===== config.mk =====
export PLATFORM = ihp-sg13g2
export DESIGN_NAME = uart_tx_stream
export DESIGN_NICKNAME = d
export VERILOG_FILES = /design/src/rtl/uart_tx_stream.sv
export SDC_FILE = /design/constraint.sdc
export NUM_CORES = 1
export LEC_CHECK = 0
export ABC_AREA = 1
export BUFFER_PORTS_ARGS = -buffer_cell sg13g2_buf_4
export CORE_ASPECT_RATIO = 1.2
export CORE_MARGIN = 24
export CORE_UTILIZATION = 30
export DETAILED_ROUTE_END_ITERATION = 8
export GPL_TIMING_DRIVEN = 0
export PLACE_DENSITY_LB_ADDON = 0.12
export SLEW_MARGIN = 10
export SYNTH_ARGS = -nofsm -noshare
export SYNTH_HDL_FRONTEND = slang
export SYNTH_SLANG_ARGS = --single-unit

===== constraint.sdc =====
create_clock -name clk -period 1.6 [get_ports clk]
set_input_delay 0.32 -clock clk [delete_from_list [all_inputs] [get_ports clk]]
set_output_delay 0.32 -clock clk [all_outputs]
set_load 0.1 [all_outputs]

===== src/rtl/uart_tx_stream.sv =====
// rtl/uart_tx_stream.sv - 8N1 byte-stream UART transmitter with a small input FIFO
//
// Bytes are accepted over a valid/ready handshake into a FIFO and then sent
// LSB first as 8N1 frames. While data is queued, frames go out back to back
// with no idle gap between them.
//
// Ports:
//   clk        system clock
//   rst        synchronous, active-high reset
//   tx_data    byte to send
//   tx_valid   tx_data is valid
//   tx_ready   FIFO can accept a byte (combinational !full from the registered count)
//   tx         registered serial line, idles high
//   busy       a frame is on the line or the FIFO is non-empty
//   tx_done    one-cycle pulse on the final cycle of each stop bit
//   fifo_count queued bytes, not counting the byte in flight
module uart_tx_stream #(
    parameter int CLKS_PER_BIT = 868,
    parameter int FIFO_DEPTH   = 4
) (
    input  logic                          clk,
    input  logic                          rst,
    input  logic [7:0]                    tx_data,
    input  logic                          tx_valid,
    output logic                          tx_ready,
    output logic                          tx,
    output logic                          busy,
    output logic                          tx_done,
    output logic [$clog2(FIFO_DEPTH):0]   fifo_count
);

    localparam int PW = $clog2(FIFO_DEPTH);
    localparam int CW = PW + 1;
    localparam int BW = $clog2(CLKS_PER_BIT);
    localparam logic [BW-1:0] BAUD_LAST = BW'(CLKS_PER_BIT - 1);
    localparam logic [CW-1:0] FULL      = CW'(FIFO_DEPTH);

    typedef enum logic [1:0] {IDLE, START, DATA, STOP} state_t;

    // FIFO storage and pointers; pointers wrap naturally at FIFO_DEPTH.
    logic [7:0]    mem [FIFO_DEPTH];
    logic [PW-1:0] wr_ptr;
    logic [PW-1:0] rd_ptr;
    logic [CW-1:0] count;
    logic          push;
    logic          pop;
    logic          empty;

    // Transmit FSM and datapath.
    state_t        state, state_nx;
    logic [BW-1:0] baud, baud_nx;
    logic [2:0]    bit_idx, bit_idx_nx;
    logic [7:0]    shift, shift_nx;
    logic          tx_nx;
    logic          bit_end;

    assign empty      = (count == '0);
    assign tx_ready   = (count != FULL);
    assign push       = tx_valid && tx_ready;
    assign fifo_count = count;
    assign busy       = (state != IDLE) || !empty;
    assign bit_end    = (baud == BAUD_LAST);
    assign tx_done    = (state == STOP) && bit_end;

    always_ff @(posedge clk) begin
        if (push) begin
            mem[wr_ptr] <= tx_data;
        end
    end

    // Pushes are gated by tx_ready, which is derived from the registered
    // count, so a full FIFO refuses a push even when a pop frees a slot on
    // the same edge.
    always_ff @(posedge clk) begin
        if (rst) begin
            wr_ptr <= '0;
            rd_ptr <= '0;
            count  <= '0;
        end else begin
            if (push) begin
                wr_ptr <= wr_ptr + PW'(1);
            end
            if (pop) begin
                rd_ptr <= rd_ptr + PW'(1);
            end
            case ({push, pop})
                2'b10:   count <= count + CW'(1);
                2'b01:   count <= count - CW'(1);
                default: count <= count;
            endcase
        end
    end

    always_ff @(posedge clk) begin
        if (rst) begin
            state   <= IDLE;
            baud    <= '0;
            bit_idx <= '0;
            shift   <= '0;
            tx      <= 1'b1;
        end else begin
            state   <= state_nx;
            baud    <= baud_nx;
            bit_idx <= bit_idx_nx;
            shift   <= shift_nx;
            tx      <= tx_nx;
        end
    end

    // tx is registered, so every transition drives the value the line takes
    // for the coming bit period. shift is consumed right to left; shift[1]
    // is the next data bit to present.
    always_comb begin
        state_nx   = state;
        baud_nx    = bit_end ? '0 : baud + BW'(1);
        bit_idx_nx = bit_idx;
        shift_nx   = shift;
        tx_nx      = tx;
        pop        = 1'b0;
        case (state)
            IDLE: begin
                baud_nx = '0;
                tx_nx   = 1'b1;
                if (!empty) begin
                    pop      = 1'b1;
                    shift_nx = mem[rd_ptr];
                    tx_nx    = 1'b0;
                    state_nx = START;
                end
            end
            START: begin
                if (bit_end) begin
                    tx_nx      = shift[0];
                    bit_idx_nx = '0;
                    state_nx   = DATA;
                end
            end
            DATA: begin
                if (bit_end) begin
                    if (bit_idx == 3'd7) begin
                        tx_nx    = 1'b1;
                        state_nx = STOP;
                    end else begin
                        tx_nx      = shift[1];
                        shift_nx   = shift >> 1;
                        bit_idx_nx = bit_idx + 3'd1;
                    end
                end
            end
            STOP: begin
                if (bit_end) begin
                    if (!empty) begin
                        pop      = 1'b1;
                        shift_nx = mem[rd_ptr];
                        tx_nx    = 1'b0;
                        state_nx = START;
                    end else begin
                        tx_nx    = 1'b1;
                        state_nx = IDLE;
                    end
                end
            end
            default: begin
                tx_nx    = 1'b1;
                state_nx = IDLE;
            end
        endcase
    end

endmodule

==> results of run 1 <==
[registers in the layout, summed over array words and instances (netlist names), named ones only]
register and count:
baud 10, state 2, shift 8, tx 1, wr_ptr 2, mem 32, rd_ptr 2, bit_idx 3
fifo_count 3
[cells in the mapped netlist, types with 3 or more instances]
cell       n
o21ai_1   67
dfrbpq_1  65
nand2_1   55
inv_1     44
a21oi_1   33
nor2_1    26
nor2b_1   14
nor3_1    14
nand2_2    9
buf_2      8
nand3_1    8
nor2_2     7
nor2b_2    4
inv_2      3
nand2b_1   3
[worst paths after layout]
check,startpoint,to,slack (ns),depth (start not counted)
max reg2reg,fifo_count[0]$_SDFFE_PP0P_,mem[2][6]$_DFFE_PP_,0.20,10
min,rst,fifo_count[0]$_SDFFE_PP0P_,0.19,2
max,baud[0]$_SDFF_PP0_,tx_done,0.13,5
min reg2reg,mem[0][0]$_DFFE_PP_,mem[0][0]$_DFFE_PP_,0.29,2
[area by class of cell]
class,count,area (µm²)
inverters,48,274
fillers,1223,11200
plain buffers,14,163
clock buffers,17,749
flip-flops and latches,65,3190
tie cells,65,472
multi-input cells,249,2200
clock inverters,15,81.6
repair buffers,33,368
[through the flow]
step / hold slack, ns / cells
after floorplan: 0.258 / 441
after global placement: 0.272 / 457
after detailed placement: 0.282 / 470
after CTS: 0.192 / 502
after global routing: 0.181 / 506
final: 0.192 / 506
[cells in the final DEF (no fill, tap or decap), types with 2 or more instances in the layout]
| master | synthesis | final |
|---|---|---|
| a21oi_1 | 33 | 33 |
| buf_1 | 2 | 17 |
| buf_16 | 0 | 16 |
| buf_2 | 8 | 10 |
| buf_4 | 1 | 16 |
| buf_8 | 2 | 4 |
| dfrbpq_1 | 65 | 64 |
| inv_1 | 44 | 58 |
| inv_2 | 3 | 4 |
| nand2_1 | 55 | 53 |
| nand2_2 | 9 | 11 |
| nand2b_1 | 3 | 3 |
| nand3_1 | 8 | 8 |
| nand4_1 | 2 | 2 |
| nor2_1 | 26 | 26 |
| nor2_2 | 7 | 7 |
| nor2b_1 | 14 | 14 |
| nor2b_2 | 4 | 4 |
| nor3_1 | 14 | 14 |
| nor3_2 | 2 | 2 |
| nor4_1 | 2 | 2 |
| o21ai_1 | 67 | 67 |
| tiehi | 1 | 65 |
[worst max-delay path, cell delays in order, from the launching register on]
cell	delay, ns
dfrbpq_1	0.21
nand2_2	0.09
nor4_1	0.18
nand2_2	0.13
nor2_1	0.12
buf_8	0.14
[routing by layer]
layer / GRT usage (%) / vias up / part of all wire, %
Metal2: 11.5 / 1124 / 55
Metal3: 7.04 / 24 / 44
Metal5: 0 / - / 0
Metal4: 0 / 0 / 1.5
Metal1: - / 1462 / -
[timing repair]
action,CTS,global route
setup buffers,0,4
setup endpoints to repair,0,12
gates resized for setup,0,5
[logic make-up after synthesis]
kind of cell           synth area share, %
AO/OA/AOI/OAI                         16.0
XOR/XNOR                             0.250
buffers and inverters                 7.49
flip-flops                            54.7
other                                0.125
AND/OR/NAND/NOR                       21.4
[where the power goes]
| group | internal, mW | total [mW] | switching [mW] |
|---|---|---|---|
| Sequential | 2.94 | 3.13 | 0.188 |
| Combinational | 0.573 | 1.55 | 0.981 |
| Clock | 1.52 | 2.14 | 0.619 |
| Total | 5.04 | 6.82 | 1.79 |
==> impl_metrics.tcl, run 1 <==
set metrics [dict create \
    cts_root_buffer "buf_8" \
    ys.flop_type "dfrbpq_1" \
    synth_area_leader_cell "dfrbpq_1" \
    clkLatencyLatePin_ns 0.30 \
    setup_tns_ns 0 \
    metal4_length_um 155 \
    place.port_buffers 16 \
    vias 2610 \
    grt_pass1_wl_mm 17.2 \
    nets 504 \
    drv_cap 0 \
    start_kind "register" \
    gp_congestion 0.479 \
    ys_types 27 \
    dieArea_um2 35100 \
    drtIter0Drc 116 \
    fin_skew_ns 0.0132 \
    drv_slew 0 \
    clock.fmax_mhz 679 \
    final_core_util_pct 40.1 \
    critPathKind "register to output port" \
    status "finished, violations left" \
    drc_errors 0 \
    syn_inst 377 \
    synth-seq-area-share_pct 54.7 \
    hpwlAfterDp_mm 7.91 \
    leakage_nw 730 \
    n_antenna_cell 0 \
    worstPathRequired_ns 1.28 \
    grt_max_degree 17 \
    wl_mm 10.6 \
    cts_sinks 65 \
    htreeDepth 4 \
    start_util_pct 31.1 \
    period_needed_ns 1.47 \
    overflow 0 \
    ant_nets 0 \
    yosys_warnings 1 \
    syn_avg_cell_area_um2 15.4 \
    worstMarginPinSlew_ns 0.251 \
    vias_per_cell 5.16 \
    cts_buffer_depth 2 \
    cts.clk_slew.worst_paths_ns 0.03 \
    rsz0062_at_grt "no" \
    power_mw 6.82 \
    routedLengthmetal2_mm 5.82 \
    cts_tree "built" \
    grt_pass1_vias 2787 \
    ys_ff_latch 65 \
    num_rows 39 \
    cp-end-kind "output port" \
    die_x_um 175 \
    finalCritPeriodShare_pct 92.1 \
    maxSlewHeadroom_pct 90.0 \
    taps 0 \
    final.setup.worst_slack_ns 0.127 \
    drive_gt1_share_pct 15.2 \
    antenna_found_initial 0 \
    dp_slack_ns 0.0882 \
    wl_metal3_mm 4.66 \
    finalHoldViolations 0 \
    synthesis.area_um2 5820 \
    setup_viol 0 \
    track_usage_pct 4.50 \
    power.density_nw_per_um2 911 \
    cts_hold_buf 0 \
    place_area_um2 6610 \
    arrival_ns 1.15 \
    failed_checks "max-fanout violations" \
    design_area_um2 7490 \
    wl_per_cell_um 21.0 \
    min_path_type "primary input to register" \
    syn_to_final_growth_pct 28.8 \
    num_io_pins 18 \
    ir_drop_uv 7260 \
    drv_fanout 1 \
    drt_pass1_iterations 4 \
    die_y_um 201 \
    core_area_um2 18700 \
    critPathMaxFanout 4 \
    yosys-top-cells-area "dfrbpq_1, o21ai_1, nand2_1, a21oi_1, inv_1" \
    synth_top_area_share_pct 54.7 \
    numCtsBuffers 17 \
]
(Power assumes the default switching activity.)
==> inputs of run 2 (changes only) <==
clock period = 1.46 ns   (was 1.6 ns; I/O delays follow)
==> impl_metrics.tcl, run 2 (synthesis results as in run 1) <==
set metrics [dict create \
    failed_checks "max-fanout violations" \
    place.port_buffers 16 \
    cts.clk_slew.worst_paths_ns 0.03 \
    htreeDepth 4 \
    cp-end-kind "register" \
    nets 504 \
    drt_pass1_iterations 4 \
    largest_reg_flops 32 \
    antenna_found_initial 0 \
    ant_nets 0 \
    dp_slack_ns -0.0881 \
    status "finished, violations left" \
    n_antenna_cell 0 \
    hpwlAfterDp_mm 7.86 \
    drv_slew 0 \
    track_usage_pct 4.41 \
    worstMarginPinSlew_ns 0.248 \
    critPathMaxFanout 8 \
    worstHoldPathCells 2 \
    cp.buffers_inverters 2 \
    r2r_cells 8 \
    period_needed_ns 1.34 \
    taps 0 \
    reg2reg_slack_ns 0.12 \
    r2r_start "fifo_count[0]$_SDFFE_PP0P_" \
    setup_tns_ns 0 \
    die_x_um 175 \
    hold_start "rst" \
    cts_buffer_depth 2 \
    cts_sinks 65 \
    drv_fanout 1 \
    power.density_nw_per_um2 999 \
    min_path_type "primary input to register" \
    grt_pass1_vias 2791 \
    setup_viol 0 \
    drtIter0Drc 71 \
    vias 2614 \
    dieArea_um2 35100 \
    clock.fmax_mhz 747 \
    fin_skew_ns 0.00896 \
    core_area_um2 18700 \
    final_common_cell "o21ai_1" \
    wl_mm 10.6 \
    final_cell_mix "o21ai_1, tiehi, dfrbpq_1, inv_1, nand2_1" \
    rsz0062_at_grt "no" \
    grt_max_degree 17 \
    gp_congestion 0.485 \
    leakage_nw 734 \
    num-fill-cells 1207 \
    clkLatencyLatePin_ns 0.30 \
    crit_chain "nor2_2 > nand2_2 > nand2_1 > nor2_2 > nand2_2 > buf_2 > buf_1 > o21ai_1" \
    vias_per_cell 5.17 \
    cp_top_family "simple AND/OR/NAND/NOR gates" \
    critPathKind "register to register" \
    cts_hold_buf 0 \
    cts_tree "built" \
    start_kind "register" \
    multi_input_area_um2 2220 \
    arrival_ns 1.50 \
    maxSlewHeadroom_pct 90.1 \
    start_util_pct 31.1 \
    drc_errors 0 \
    place_area_um2 6620 \
    overflow 0 \
    top_register "mem" \
    slowest_stage "dfrbpq_2" \
    cpPeakStageDelay_ns 0.22 \
    drive_gt1_share_pct 17.0 \
    finalHoldViolations 0 \
    wl_per_cell_um 21.0 \
    grt_pass1_wl_mm 17.1 \
    crit_start "fifo_count[0]$_SDFFE_PP0P_" \
    ir_drop_uv 10100 \
    r2r-end "mem[1][5]$_DFFE_PP_" \
    final_core_util_pct 40.3 \
    num_io_pins 18 \
    drv_cap 0 \
    worstPathRequired_ns 1.62 \
    largestRegisters "mem: 32 flops, baud: 10 flops, shift: 8 flops" \
    numCtsBuffers 17 \
    holdPathEnd "fifo_count[0]$_SDFFE_PP0P_" \
    num_rows 39 \
    finalCritPeriodShare_pct 91.7 \
    final.setup.worst_slack_ns 0.121 \
    cts_root_buffer "buf_8" \
    design_area_um2 7520 \
    die_y_um 201 \
    syn_to_final_growth_pct 29.3 \
    seq_area_um2 3190 \
]
## run 2: cell count changes in the layout (fill, tap and decap cells not counted)
cell and change:
nor2_1 -2, nor4_2 +1, nor2_2 +2, dfrbpq_2 +2
dfrbpq_1 -2, buf_2 +4, nor4_1 -1, buf_1 -4
## run 2: layout make-up
cell class | instances | area share (%)
flip-flops and latches | 65 | 42.4
plain buffers | 14 | 2.17
repair buffers | 33 | 4.99
tie cells | 65 | 6.27
inverters | 48 | 3.64
clock inverters | 15 | 1.09
clock buffers | 17 | 9.96
multi-input cells | 249 | 29.5
## run 2: power by group
group | total, mW | switching [mW] | internal [mW]
logic | 1.73 | 1.09 | 0.637
registers | 3.44 | 0.210 | 3.23
clock network | 2.35 | 0.677 | 1.67
## run 2: worst reg2reg max path: cells and delay by family, from the launching register on
kind | cells | stage delay (ns)
AOI/OAI and AO/OA | 1 | 0.12
and+or+nand+nor | 5 | 0.57
buffers and inverters | 2 | 0.30
DFF | 1 | 0.22
## run 2: repair_timing
action                                  CTS  global route
pin swaps                                 2             3
cloned                                    0             0
resized for setup                         6             6
endpoints found under the setup margin    8            23
setup buffers                             1             3
## run 2: through the flow
step / hold WS [ns] / power, mW / instances
2_1_floorplan: 0.258 / 4.67 / 441
3_3_place_gp: 0.277 / 5.09 / 457
3_5_place_dp: 0.281 / 5.16 / 470
4_1_cts: 0.160 / 7.55 / 503
5_1_grt: 0.157 / 7.88 / 506
6_report: 0.165 / 7.51 / 506
## run 2: how the worst max path moves through the flow
stage	end	slack, ns	cells after the start
after floorplan	mem[2][6]$_DFFE_PP_	0.02	9
after global placement	shift[6]$_SDFFE_PP0P_	0.19	9
after detailed placement	shift[6]$_SDFFE_PP0P_	-0.09	10
after CTS	tx_done	0.007	5
after global routing	mem[1][0]$_DFFE_PP_	0.001	8
final	mem[1][5]$_DFFE_PP_	0.12	8
## run 2: metal layers
layer	up-vias	track usage, %	wire (µm)
Metal5	-	0	0
Metal4	0	0	68
Metal3	22	6.91	4670
Metal2	1135	11.2	5880
Metal1	1457	-	-
==> inputs of run 3 (changes only) <==
CELL_PAD_IN_SITES_DETAIL_PLACEMENT = 2   (was unset)
CELL_PAD_IN_SITES_GLOBAL_PLACEMENT = 2   (was unset)
==> impl_metrics.tcl, run 3 (synthesis results as in run 1) <==
set metrics [dict create \
    cts_root_buffer "buf_8" \
    track_usage_pct 5.05 \
    place.port_buffers 16 \
    hpwlAfterDp_mm 9.21 \
    min_path_type "primary input to register" \
    power_frac_clock_pct 31.1 \
    drive_gt1_share_pct 18.0 \
    power.switching_mw 2.02 \
    cp-end-kind "output port" \
    grt_pass1_vias 3029 \
    hold_start "rst" \
    power.density_nw_per_um2 998 \
    hold-worst-slack_ns 0.167 \
    gp_congestion 0.487 \
    overflow 0 \
    drv_cap 0 \
    wl_mm 12.4 \
    syn_to_final_growth_pct 30.5 \
    cts_tree "built" \
    vias_per_cell 5.21 \
    worstPathRequired_ns 1.17 \
    dr.max_layer_used "Metal4" \
    cts_buffer_depth 2 \
    start_kind "register" \
    drc_errors 0 \
    taps 0 \
    status "finished, violations left" \
    die_x_um 175 \
    cts_sinks 65 \
    fin_skew_ns 0.00731 \
    drv_fanout 1 \
    ant_nets 0 \
    period_needed_ns 1.35 \
    critPathKind "register to output port" \
    drt_pass1_iterations 4 \
    final_common_cell "o21ai_1" \
    arrival_ns 1.06 \
    critPathMaxFanout 4 \
    die_y_um 201 \
    worstHoldPathCells 2 \
    drv_slew 0 \
    largestRegisters "mem: 32 flops, baud: 10 flops, shift: 8 flops" \
    p_sw_share_pct 26.7 \
    r2r_start "baud[8]$_SDFF_PP0_" \
    failed_checks "max-fanout violations" \
    pwr-share-seq_pct 45.5 \
    htreeDepth 4 \
    reg2reg_slack_ns 0.15 \
    seq_area_um2 3190 \
    leakage_nw 720 \
    final_core_util_pct 40.6 \
    nets 510 \
    p_comb_share_pct 23.4 \
    maxSlewHeadroom_pct 90.8 \
    num_io_pins 18 \
    dieArea_um2 35100 \
    metal4_length_um 169 \
    antenna_found_initial 0 \
    final_cell_mix "o21ai_1, tiehi, dfrbpq_1, inv_1, nand2_1" \
    top_register "mem" \
    drtIter0Drc 99 \
    vias 2668 \
    clock.fmax_mhz 739 \
    grt_max_degree 17 \
    start_util_pct 31.1 \
    cts_hold_buf 0 \
    finalHoldViolations 0 \
    p_int_mw 5.55 \
    setup_viol 0 \
    holdPathEnd "fifo_count[0]$_SDFFE_PP0P_" \
    ir_drop_uv 10700 \
    largest_reg_flops 32 \
    num_rows 39 \
    multi_input_area_um2 2220 \
    num-fill-cells 1276 \
    clkLatencyLatePin_ns 0.30 \
    n_antenna_cell 0 \
    finalCritPeriodShare_pct 92.7 \
    core_area_um2 18700 \
    worstMarginPinSlew_ns 0.230 \
    grt_pass1_wl_mm 19.8 \
    cts.clk_slew.worst_paths_ns 0.03 \
    wl_metal3_mm 4.81 \
    wl_per_cell_um 24.2 \
    routedLengthmetal2_mm 7.41 \
    numCtsBuffers 17 \
    r2r_cells 10 \
]
## run 3: cell types whose count changed in the layout (fill, tap and decap cells not counted)
cell	change
buf_1	+4
buf_4	+2
dfrbpq_1	-2
dfrbpq_2	+2
nand2_1	-2
nand2_2	+2
## run 3: metal layers
layer / track usage [%] / vias up
Metal4: 0.219 / 0
Metal5: 0 / -
Metal2: 13.6 / 1178
Metal3: 7.22 / 10
Metal1: - / 1480
## run 3: area by class of cell
type	count	share of cell area, %
plain buffers	14	2.15
clock inverters	15	1.08
flip-flops and latches	65	42.1
repair buffers	39	5.71
inverters	48	3.61
multi-input cells	249	29.3
clock buffers	17	9.87
tie cells	65	6.22
## run 3: through the flow
stage	TNS, ns	power [mW]	cell area (µm²)	worst slack [ns]	cells
final	0	7.58	7590	0.107	512
after global routing	-0.00729	7.98	7590	-0.00729	512
after detailed placement	-0.690	5.22	6620	-0.143	470
after global placement	0	5.12	6520	0.173	457
after floorplan	0	4.67	6290	0.0163	441
after CTS	0	7.66	7510	0.0114	505
## run 3: worst max path at each step
| stage | start | to | cells after the start |
|---|---|---|---|
| floorplan | fifo_count[0]$_SDFFE_PP0P_ | mem[2][6]$_DFFE_PP_ | 9 |
| global placement | state[1]$_SDFFE_PP0P_ | shift[6]$_SDFFE_PP0P_ | 9 |
| detailed placement | register | shift[6]$_SDFFE_PP0P_ | 9 |
| CTS | fifo_count[0]$_SDFFE_PP0P_ | mem[1][0]$_DFFE_PP_ | 8 |
| global route | baud[8]$_SDFF_PP0_ | tx_done | 5 |
| finish | baud[8]$_SDFF_PP0_ | tx_done | 5 |
## run 3: critical path: stages, from the launching register on
cell      delay, ns
dfrbpq_1       0.20
nand2_2        0.09
nor4_2         0.15
nand2_2        0.12
nor2_2         0.09
buf_8          0.12
## run 3: repair_timing
| item | in CTS | in global routing |
|---|---|---|
| cloned | 0 | 0 |
| pin swaps | 3 | 6 |
| setup buffers | 3 | 7 |
| endpoints found under the setup margin | 13 | 27 |
| gates resized for setup | 9 | 11 |
## run 3: power groups by stage
stage / logic [mW] / clock network (mW) / registers (mW)
floorplan: 1.12 / 0 / 3.55
global placement: 1.67 / 0 / 3.45
detailed placement: 1.76 / 0 / 3.47
CTS: 1.80 / 2.41 / 3.45
global route: 2.00 / 2.48 / 3.49
finish: 1.78 / 2.35 / 3.45
